===== src/rtl/shift_pkg.sv =====
// Shared encodings for the shift sequencer: operation codes, FSM states and op legality.
package shift_pkg;

   localparam int unsigned OP_W = 3;

   localparam logic [OP_W-1:0] OP_LSL = 3'b000;
   localparam logic [OP_W-1:0] OP_LSR = 3'b001;
   localparam logic [OP_W-1:0] OP_ASL = 3'b010;
   localparam logic [OP_W-1:0] OP_ASR = 3'b011;
   localparam logic [OP_W-1:0] OP_ROL = 3'b100;
   localparam logic [OP_W-1:0] OP_ROR = 3'b101;

   typedef enum logic [1:0] {
      ST_IDLE  = 2'b00,
      ST_SHIFT = 2'b01,
      ST_DONE  = 2'b10
   } state_e;

   function automatic logic is_legal_op(input logic [OP_W-1:0] op);
      return (op != 3'b110) && (op != 3'b111);
   endfunction

endpackage


===== src/rtl/shift_step.sv =====
// Single-position shift/rotate step shared by all six operations; illegal ops pass data through.
module shift_step
   import shift_pkg::*;
#(
   parameter int unsigned WIDTH = 8
) (
   input  logic [WIDTH-1:0] d,
   input  logic [OP_W-1:0]  op,
   output logic [WIDTH-1:0] q
);

   always_comb begin
      q = d;
      case (op)
         OP_LSL, OP_ASL: q = {d[WIDTH-2:0], 1'b0};
         OP_LSR:         q = {1'b0, d[WIDTH-1:1]};
         OP_ASR:         q = {d[WIDTH-1], d[WIDTH-1:1]};
         OP_ROL:         q = {d[WIDTH-2:0], d[WIDTH-1]};
         OP_ROR:         q = {d[0], d[WIDTH-1:1]};
         default:        q = d;
      endcase
   end

endmodule


===== src/rtl/shift_sequencer.sv =====
// Multi-cycle shift engine: accepts one request, applies one shift step per clock, then
// holds the registered result until the consumer takes it or the operation is aborted.
module shift_sequencer
   import shift_pkg::*;
#(
   parameter int unsigned WIDTH = 8,
   parameter int unsigned AMT_W = $clog2(WIDTH) + 1
) (
   input  logic             clk,
   input  logic             rst_n,
   input  logic             in_valid,
   output logic             in_ready,
   input  logic [OP_W-1:0]  in_op,
   input  logic [WIDTH-1:0] in_data,
   input  logic [AMT_W-1:0] in_amt,
   input  logic             abort,
   output logic             out_valid,
   input  logic             out_ready,
   output logic [WIDTH-1:0] out_data,
   output logic             out_err,
   output logic             busy
);

   state_e           r_state;
   state_e           w_state_next;
   logic [WIDTH-1:0] r_data;
   logic [OP_W-1:0]  r_op;
   logic [AMT_W-1:0] r_cnt;
   logic [WIDTH-1:0] r_out_data;
   logic             r_out_err;
   logic [WIDTH-1:0] w_step;
   logic             w_accept;
   logic             w_enter_done;

   shift_step #(
      .WIDTH (WIDTH)
   ) u_shift_step (
      .d  (r_data),
      .op (r_op),
      .q  (w_step)
   );

   // abort outranks in_valid in IDLE
   assign w_accept     = (r_state == ST_IDLE) && in_valid && !abort;
   assign w_enter_done = (r_state != ST_DONE) && (w_state_next == ST_DONE);

   always_ff @(posedge clk or negedge rst_n) begin
      if (!rst_n) begin
         r_state <= ST_IDLE;
      end else begin
         r_state <= w_state_next;
      end
   end

   always_comb begin
      w_state_next = r_state;
      case (r_state)
         ST_IDLE: begin
            if (w_accept) begin
               w_state_next = ((in_amt == '0) || !is_legal_op(in_op)) ? ST_DONE : ST_SHIFT;
            end
         end
         ST_SHIFT: begin
            if (abort) begin
               w_state_next = ST_IDLE;
            end else if (r_cnt == AMT_W'(1)) begin
               w_state_next = ST_DONE;
            end
         end
         ST_DONE: begin
            if (abort || out_ready) begin
               w_state_next = ST_IDLE;
            end
         end
         default: w_state_next = ST_IDLE;
      endcase
   end

   always_comb begin
      in_ready  = 1'b0;
      out_valid = 1'b0;
      busy      = 1'b1;
      case (r_state)
         ST_IDLE: begin
            in_ready = 1'b1;
            busy     = 1'b0;
         end
         ST_DONE: out_valid = 1'b1;
         default: ;
      endcase
   end

   always_ff @(posedge clk or negedge rst_n) begin
      if (!rst_n) begin
         r_data <= '0;
         r_op   <= OP_LSL;
         r_cnt  <= '0;
      end else if (w_accept) begin
         r_data <= in_data;
         r_op   <= in_op;
         r_cnt  <= in_amt;
      end else if ((r_state == ST_SHIFT) && !abort) begin
         r_data <= w_step;
         r_cnt  <= r_cnt - AMT_W'(1);
      end
   end

   // Result registers load only on entry to DONE so they hold across the next request.
   always_ff @(posedge clk or negedge rst_n) begin
      if (!rst_n) begin
         r_out_data <= '0;
         r_out_err  <= 1'b0;
      end else if (w_enter_done) begin
         if (r_state == ST_IDLE) begin
            r_out_data <= in_data;
            r_out_err  <= !is_legal_op(in_op);
         end else begin
            r_out_data <= w_step;
            r_out_err  <= !is_legal_op(r_op);
         end
      end
   end

   assign out_data = r_out_data;
   assign out_err  = r_out_err;

endmodule


===== config.mk =====
export PLATFORM = asap7
export DESIGN_NAME = shift_sequencer
export DESIGN_NICKNAME = d
export VERILOG_FILES = /design/src/rtl/shift_pkg.sv /design/src/rtl/shift_step.sv /design/src/rtl/shift_sequencer.sv
export SDC_FILE = /design/constraint.sdc
export NUM_CORES = 1
export LEC_CHECK = 0
export ABC_AREA = 1
export BUFFER_PORTS_ARGS = -buffer_cell BUFx2_ASAP7_75t_R
export CAP_MARGIN = 20
export CORE_UTILIZATION = 25
export CORNER = TC
export DETAILED_ROUTE_END_ITERATION = 6
export GPL_TIMING_DRIVEN = 0
export SLEW_MARGIN = 5
export SYNTH_ARGS = -nofsm -noshare
export SYNTH_HDL_FRONTEND = slang
export SYNTH_SLANG_ARGS = --single-unit

===== constraint.sdc =====
# times in ps, capacitances in fF
create_clock -name clk -period 320 [get_ports clk]
set_input_delay 16 -clock clk [delete_from_list [all_inputs] [get_ports clk]]
set_output_delay 16 -clock clk [all_outputs]
set_load 3 [all_outputs]

==> results of run 1 <==
-- worst register-to-register path: stages (launching register included) --
cell and delay (ps):
DFFASRHQNx1 90, INVx2 33, OR3x2 54, NOR2x2 37, NOR2x2 28, NAND2x1 15
BUFx2 19
-- final timing paths --
path | start | end | slack, ps | depth (start not counted)
max | r_state[1] | r_state[1] | 32 | 6
min reg2reg | r_cnt[2] | r_cnt[2] | 70 | 2
max in group asynchronous | rst_n | r_cnt[1] | 285 | 3
min in group clk | in_data[6] | out_data[6] | 9 | 5
max reg2reg | r_state[1] | r_state[1] | 32 | 6
min | rst_n | out_data[5] | 4 | 3
-- cell usage after synthesis --
cell type,n
DFFASRHQNx1,26
AOI22x1,8
INVx2,5
TIEHIx1,1
AND2x2,6
OR3x2,1
INVx1,26
AND3x1,2
OAI22x1,6
NAND2x2,2
AO21x1,5
AO22x1,1
AND3x4,1
BUFx6f,4
AOI21x1,5
OR3x1,8
NOR2x1,22
XOR2x2,1
NAND2x1,24
NOR2x2,6
NOR3x1,6
NAND3x1,9
BUFx3,2
BUFx2,3
OAI21x1,29
OA21x2,1
OR2x2,1
OR4x1,1
-- power breakdown --
part	leakage [uW]	internal (uW)	switching, uW	total [uW]
Clock	0.000435	18.5	32.8	51.3
Sequential	0.00441	146	35.0	181
Combinational	0.0198	116	180	296
-- sequential cells by signal, summed over array words and instances, names as in the netlist --
register and cells:
out_data 8, out_err 1, r_cnt 4, r_data 8
r_op 3, r_state 2
-- metal layers --
metal	vias up	wire, um	share of wire, %
M7	-	0	0
M6	0	0	0
M5	0	15	2.4
M4	24	37	5.9
M3	93	313	50
M2	1198	263	42
M1	857	-	-
-- layout make-up --
| type | count | area (um2) | area share [%] |
|---|---|---|---|
| clock inverter | 1 | 0.0729 | 0.196 |
| clock buffer | 3 | 0.306 | 0.823 |
| multi-input combinational | 145 | 16.3 | 43.9 |
| buffer | 9 | 0.977 | 2.63 |
| tie | 26 | 1.14 | 3.06 |
| sequential | 26 | 9.86 | 26.5 |
| timing repair buffer | 66 | 4.81 | 12.9 |
| tap | 78 | 2.27 | 6.12 |
| inverter | 31 | 1.43 | 3.84 |
-- stage by stage --
stage          area [um2]  std cells  utilization, %
3_5_place_dp         34.3        346            30.6
4_1_cts              37.2        385            33.2
3_3_place_gp         34.3        346            30.6
6_report             37.2        385            33.2
5_1_grt              37.2        385            33.2
2_1_floorplan        29.7        237               -
-- cell families (layout without fill, tap and decap cells) --
logic type | Yosys count | count (layout)
simple gates | 89 | 89
compound gates | 55 | 55
buf+inv | 40 | 110
flops | 26 | 26
other cells | 1 | 26
xor+xnor | 1 | 1
==> results.toml, run 1 <==
[finish]
mostFrequentLayoutCell = "BUFx2"
diodes = 0
final_cell_mix = "BUFx2 (69), OAI21x1 (29), INVx1 (26), DFFASRHQNx1 (26), TIEHIx1 (26)"
nets = 328
fillers = 608
syn_to_final_growth_pct = 29.9
drive_gt1_share_pct = 33.6

[sta]
fin_crit_sh_pct = 90.0
rsz0062_at_grt = "false"
slew_headroom_pct = 61.6
max_freq_mhz = 3470
finalCriticalPeriod_ps = 288
fin_ws_ps = 32.1
timing.hold.ws_ps = 3.60
slew_viol_final = 0
skew_ps = 3.03
finalSetupTns_ps = 0
worst_pin_slew_ps = 123
hold_viol = 0
finalSetupViolCount = 0

[worst_setup_path]
cpMaxStageDelayCell = "DFFASRHQNx1"
crit_chain = "INVx2, OR3x2, NOR2x2, NOR2x2, NAND2x1, BUFx2"
cp_num_buf_inv = 2
crit_family = "simple AND/OR/NAND/NOR gates"
cp_max_fo = 8
crit_path_max_incr_delay_ps = 90
crit_type = "register to register"
worst_ep_arrival_time_ps = 332
cp.required_ps = 364
cp_common_cell = "NOR2x2"
start_kind = "register"
crit_path_end_kind = "register"

[run]
drv_cap = 0

[die]
row_count = 39
initial_core_util_pct = 25.6
dieWidth_um = 12.7
die_h_um = 12.7
ios = 32
dieArea_um2 = 161
coreArea_um2 = 112

[synth]
synth_seq_cells = 26
synth-compound-area-share_pct = 23.3
synth_xor_area_share_pct = 0.560
yosys_warnings = 1
synth_top_area_share_pct = 34.4
ys_seq_area_share_pct = 34.4
netlist_area_um2 = 28.6
syn_area_per_cell_um2 = 0.135
yosys.area_share.simple_pct = 33.1
synth_adder_area_share_pct = 0
ys_top_cells_by_area = "DFFASRHQNx1 (34%), OAI21x1 (12%), NAND2x1 (7.3%)"
synth_comb_area_leader = "simple AND/OR/NAND/NOR gates"
synth_top_area_cell = "DFFASRHQNx1"
yosysUniqueCellTypes = 28
synth_cells = 212

[cts]
clkSinkCount = 26
ctsHtreeMaxLevel = 1
clk_pin_slew_worst_paths_ps = 30
cts_setup_buffers = 0
ctsHoldBuffers = 35
clk_latency_ps = 56
cts_tree = "built"
cts_max_path_buffers = 2
ctsResizeCount = 0
cts_made_buffers = 3
cts-root-buf = "BUFx4"

[global_routing]
grt_overflow = 0
use_m2_pct = 11.3
grt_use_m4_pct = 1.07
grt_pass1_vias = 2153
grt_pass1_wl_mm = 1.02
grtUsageTotal_pct = 4.86
m3_usage_pct = 10.2
grt_start_max_net_pins = 27
busiest_layer = "M2"

[route]
firstDrtPassIters = 2
wl_per_cell_um = 1.63
drtAntennaViolNets = 0
vias = 2172
viasPerCell = 5.64
drt-initial-drc-count = 22
drc = 0
finalWirelength_um = 629

[hold_path]
min_path_type = "input port to asynchronous set/reset pin"

[status]
status = "complete, no violations"

[power]
p_per_area_mw_per_mm2 = 14200
power_uw = 529
power.leakage_uw = 0.0246
ir_worst_vdd_mv = 3.34

[placement]
gp_congestion = 0.543
portBuffers = 31
place_hpwl_um = 476
place_ws_ps = 43.8
Power figures use the tool's default switching activity.
==> inputs of run 2 (changes only) <==
- SETUP_SLACK_MARGIN: unset -> 40.0
- SYNTH_HIERARCHICAL: unset -> 1
- SYNTH_MINIMUM_KEEP_SIZE: unset -> 0
==> run 2 against run 1 <==
  * Hold slack lost 0.93 ps
  * Wire length shrank 12%
  * Via count fell by 4.4%
  * Worst setup slack better by 23 ps
  * Global-route usage shrank 0.51 points
  * Total power down 6.9%
  * First-iteration DRC count decreased by 50%
  * Non-clock buffer count decreased by 13
  * Register-to-register slack improved by 23 ps
==> results.toml, run 2 <==
[sta]
slew_headroom_pct = 61.3
max_freq_mhz = 3770
worst_pin_slew_ps = 124
hold_viol = 0
finalSetupViolCount = 0
timing.hold.ws_ps = 2.67
skew_ps = 5.09
rsz0062_at_grt = "false"
finalCriticalPeriod_ps = 265
finalSetupTns_ps = 0
slew_viol_final = 0
fin_crit_sh_pct = 82.9

[finish]
regArea_um2 = 9.86
nets = 325
syn_to_final_growth_pct = 26.5
fin_util_pct = 32.2
mostFrequentLayoutCell = "BUFx2"
final_cell_mix = "BUFx2 (60), NAND2x1 (41), INVx1 (32), DFFASRHQNx1 (26), TIEHIx1 (26)"
layoutNonFillerInstCount = 381
fillers = 573
diodes = 0
drive_gt1_share_pct = 27.4
multi_input_area_um2 = 15.7
design_area_um2 = 35.9

[cts]
cts_made_buffers = 3
clk_latency_ps = 51
cts_max_path_buffers = 2
clkSinkCount = 26
ctsResizeCount = 0
cts_tree = "built"
cts-root-buf = "BUFx2"
ctsHtreeMaxLevel = 1
clk_pin_slew_worst_paths_ps = 44

[worst_setup_path]
cpMaxStageDelayCell = "DFFASRHQNx1"
cp.required_ps = 355
crit_type = "register to register"
crit_path_max_incr_delay_ps = 73
r2r_setup_slack_ps = 55
crit_chain = "INVx1, NAND2x2, INVx6, NAND2x1, NAND3x1, AO21x1, NAND2x1, NAND2x1"
cp_max_fo = 9
crit_path_end_kind = "register"
r2r_start = "r_op[1]"
cp_num_buf_inv = 2
start_kind = "register"
worst-r2r-cell-count = 8
crit_family = "simple AND/OR/NAND/NOR gates"
timing.rr.end = "out_data[3]"
worst_ep_arrival_time_ps = 301
cp_common_cell = "NAND2x1"

[power]
ir_worst_vdd_mv = 4.27
power.leakage_uw = 0.0239
p_sw_share_pct = 45.2
p_sw_uw = 222
p_per_area_mw_per_mm2 = 13700
p_int_uw = 270
pwr-share-seq_pct = 33.0
p_clk_share_pct = 7.8
power_frac_comb_pct = 59.1

[global_routing]
grtUsageTotal_pct = 4.34
grt_overflow = 0
grt_start_max_net_pins = 27
grt_pass1_wl_um = 935
grt_pass1_vias = 2056

[placement]
dp_cells = 355
gp_congestion = 0.539
place_hpwl_um = 432
portBuffers = 31
place_area_um2 = 34.0

[synth]
yosys_warnings = 33
synth_seq_cells = 26
async_reset_ff_share_pct = 100
yosysUniqueCellTypes = 29
syn_area_per_cell_um2 = 0.128
netlist_area_um2 = 28.4
ys_top_cells_by_area = "DFFASRHQNx1 (35%), NAND2x1 (13%), AO21x1 (7.1%)"
ys_seq_area_share_pct = 34.7
synth_top_area_cell = "DFFASRHQNx1"
synth_commonest_cells = "NAND2x1 (41), INVx1 (32), DFFASRHQNx1 (26), AO21x1 (23), NOR2x1 (19)"
synth_top_area_share_pct = 34.7
synthMostInstantiatedCell = "NAND2x1"
synth_cells = 221
yosys_most_used_dff = "DFFASRHQNx1"

[route]
wl_per_cell_um = 1.45
firstDrtPassIters = 3
drt-m2-wl_um = 239
finalWirelength_um = 553
drt-initial-drc-count = 11
top_layer = "M5"
drtAntennaViolNets = 0
vias = 2076
drc = 0
viasPerCell = 5.45
dr_wl_m3_um = 271
wl_m4_um = 36

[run]
drv_cap = 0

[hold_path]
whs_endpoint = "r_state[0]"
min_path_type = "input port to register"
hold_start = "in_valid"
hold_depth = 4

[die]
dieWidth_um = 12.7
initial_core_util_pct = 25.5
coreArea_um2 = 111
dieArea_um2 = 160
row_count = 39
ios = 32
die_h_um = 12.7

[status]
status = "complete, no violations"
==> run 2: area by class of cell <==
type | instances | share of cell area, %
timing repair buffer | 54 | 11.0
buffer | 8 | 3.05
multi-input combinational | 151 | 43.8
sequential | 26 | 27.4
clock buffer | 3 | 0.609
inverter | 35 | 4.63
tie | 26 | 3.17
tap | 78 | 6.33
==> run 2: worst max path at each step <==
stage                     from           to  slack, ps  depth (start not counted)
detailed placement     r_op[1]  out_data[3]         58                          8
finish                 r_op[1]  out_data[3]         55                          8
CTS                    r_op[1]  out_data[3]         51                          8
global route        r_state[0]         busy         41                          4
floorplan              r_op[1]  out_data[3]         77                          8
global placement       r_op[1]  out_data[3]         61                          8
==> run 2: cells by family (layout without fill, tap and decap cells) <==
| group | after synthesis | count (layout) | share of synthesized area [%] |
|---|---|---|---|
| AOI/OAI and AO/OA | 56 | 56 | 21.2 |
| xor gates and xnor gates | 1 | 1 | 0.565 |
| buffers and inverters | 43 | 100 | 9.71 |
| DFF | 26 | 26 | 34.7 |
| other | 1 | 26 | 0.154 |
| and+or+nand+nor | 94 | 94 | 33.7 |
==> run 2: timing repair <==
| action | CTS | global route |
|---|---|---|
| endpoints found under the setup margin | 0 | 0 |
| setup buffers | 0 | 0 |
| hold buffers | 23 | 0 |
| endpoints found under the hold margin | 42 | 0 |
==> run 2: power by group through the flow <==
stage / sequential (uW) / combinational (uW) / clock [uW]
floorplan: 164 / 241 / 0
global placement: 166 / 286 / 0
detailed placement: 166 / 288 / 0
CTS: 163 / 293 / 40.2
global route: 165 / 308 / 43.6
finish: 162 / 291 / 38.6
==> run 2: layer usage <==
layer | vias up | global-route usage, %
M7 | - | 0
M4 | 13 | 1.55
M6 | 0 | 0
M3 | 86 | 8.91
M5 | 0 | 0.380
M1 | 847 | -
M2 | 1130 | 10.2
==> run 2: tightest hold or removal path: stages <==
cell    delay [ps]
BUFx2           17
INVx1            8
NOR2x1          10
AO32x1          25
==> run 2: stage by stage <==
stage               power, uW  worst slack [ps]
finish                    492              54.8
global route              517              41.2
CTS                       496              50.9
detailed placement        454              58.5
global placement          452              60.6
floorplan                 405              76.8
==> inputs of run 3 (changes only) <==
- ABC_AREA: 1 -> 0
- clock period: 320 -> 210 ps (I/O delays scaled with it)
==> run 3 against run 2 <==
  * Combinational power increased by 69%
  * Highest routed layer unchanged
  * Critical endpoint is now out_data[2]
  * Utilization increased by 7.1 points
  * Synthesized cell count down 20%
  * The run now ends with setup timing unresolved
  * Worst setup slack worse by 95 ps
  * Via count increased by 0.48%
==> results.toml, run 3 <==
[run]
drv_cap = 0

[cts]
clkSinkCount = 26
cts-root-buf = "BUFx2"
cts_max_path_buffers = 2
ctsHtreeMaxLevel = 1
cts_tree = "built"
clk_latency_ps = 53
clk_pin_slew_worst_paths_ps = 44
cts_made_buffers = 3

[synth]
yosysUniqueCellTypes = 31
async_reset_ff_share_pct = 100
yosys_most_used_dff = "DFFASRHQNx1"
synth_cells = 177
synth_seq_cells = 26
synthMostInstantiatedCell = "INVx1"
yosys_warnings = 33
syn_area_per_cell_um2 = 0.137
ys_top_cells_by_area = "DFFASRHQNx1 (41%), AOI22x1 (6.6%), INVx1 (6.5%)"
netlist_area_um2 = 24.2
ys_seq_area_share_pct = 40.7
synth_top_area_share_pct = 40.7
synth_commonest_cells = "INVx1 (36), DFFASRHQNx1 (26), NOR2x1 (13), AOI22x1 (11)"
synth_top_area_cell = "DFFASRHQNx1"

[global_routing]
grt_pass1_wl_um = 925
grtUsageTotal_pct = 5.12
grt_overflow = 0
grt_start_max_net_pins = 27
grt_pass1_vias = 2063

[sta]
fin_crit_sh_pct = 119
max_freq_mhz = 4000
finalSetupViolCount = 28
hold_viol = 0
finalCriticalPeriod_ps = 250
slew_viol_final = 0
worst_pin_slew_ps = 115
slew_headroom_pct = 64.0
skew_ps = 6.63
rsz0062_at_grt = "true"
fin_ws_ps = -40.3

[worst_setup_path]
start_kind = "register"
crit_type = "register to register"
cp.required_ps = 243
r2r_setup_slack_ps = -40
crit_path_end_kind = "register"
worst-r2r-cell-count = 8
cp_max_fo = 6
worst_ep_arrival_time_ps = 284

[route]
drtAntennaViolNets = 0
vias = 2086
drt-initial-drc-count = 68
drc = 0
wl_per_cell_um = 1.52
dr_wl_m3_um = 294
viasPerCell = 5.55
firstDrtPassIters = 4
finalWirelength_um = 571
wl_m4_um = 42
top_layer = "M5"
drt-m2-wl_um = 210

[finish]
nets = 325
syn_to_final_growth_pct = 54.2
fin_util_pct = 39.3
diodes = 0
final_cell_mix = "BUFx2 (54), BUFx3 (41), INVx1 (32), DFFASRHQNx1 (26), TIEHIx1 (26)"
multi_input_area_um2 = 12.2
regArea_um2 = 9.86
mostFrequentLayoutCell = "BUFx2"
drive_gt1_share_pct = 53.3
fillers = 510

[die]
coreArea_um2 = 95.0
ios = 32
dieWidth_um = 11.8
die_h_um = 11.8
initial_core_util_pct = 25.5
row_count = 36
dieArea_um2 = 140

[placement]
place_hpwl_um = 378
gp_congestion = 0.533
portBuffers = 31

[power]
p_per_area_mw_per_mm2 = 21800
power_uw = 812
power.leakage_uw = 0.0291
ir_worst_vdd_mv = 5.56

[status]
violations = "setup timing"
status = "finished, violations left"

[hold_path]
hold_depth = 4
min_path_type = "input port to register"
-- run 3: cells by family after synthesis --
group | count (synthesis) | synth area share [%]
other | 1 | 0.181
and+or+nand+nor | 46 | 17.5
DFF | 26 | 40.7
buffers and inverters | 48 | 11.1
AOI/OAI and AO/OA | 56 | 30.5
-- run 3: routing by layer --
layer | vias to the layer above | GRT usage, %
M6 | 0 | 0
M1 | 847 | -
M2 | 1120 | 10.7
M4 | 24 | 1.48
M3 | 95 | 10.8
M5 | 0 | 1.93
M7 | - | 0
-- run 3: worst paths after layout --
path / startpoint / to
setup / recovery: r_op[1] / out_data[2]
hold / removal: abort / r_cnt[3]
setup reg to reg: r_op[1] / out_data[2]
hold reg to reg: out_data[3] / out_data[3]
max in group asynchronous: rst_n / r_data[5]
min in group asynchronous: rst_n / r_op[0]
-- run 3: final cells by class --
type | count | area share [%]
sequential | 26 | 26.4
buffer | 11 | 4.10
timing repair buffer | 98 | 22.7
clock inverter | 1 | 0.195
multi-input combinational | 102 | 32.8
inverter | 37 | 4.57
tie | 26 | 3.05
clock buffer | 3 | 0.586
tap | 72 | 5.62
-- run 3: per-stage QoR --
step / setup TNS, ps / setup slack (ps) / std cells / instance area, um2 / hold slack, ps
6_report: -748 / -40.3 / 376 / 37.3 / 4.71
5_1_grt: -926 / -46.7 / 376 / 37.3 / 1.70
4_1_cts: -722 / -40.3 / 370 / 36.7 / 0.435
3_5_place_dp: -658 / -53.7 / 305 / 30.2 / 34.4
3_3_place_gp: -676 / -53.0 / 305 / 30.2 / 35.1
2_1_floorplan: -502 / -44.5 / 202 / 25.8 / -10.7
-- run 3: timing repair --
item                       CTS  global route
setup buffers               28             5
cloned                       3             0
pin swaps                   11             7
hold buffers                30             1
setup endpoints to repair   38            38
gates resized for setup     38             5
hold endpoints to repair    50             1
-- run 3: where the power goes --
| group | switching (uW) | total [uW] | internal [uW] |
|---|---|---|---|
| Sequential | 40.9 | 256 | 215 |
| Combinational | 217 | 493 | 276 |
| Clock | 45.9 | 62.8 | 17.0 |
| Total | 304 | 812 | 509 |
-- run 3: critical path: stages (launching register included) --
cell         delay (ps)
DFFASRHQNx1          73
INVx2                15
BUFx6f               20
BUFx6f               17
AO221x2              30
OA21x2               23
INVx1                 7
OA211x2              32
AOI22x1              15
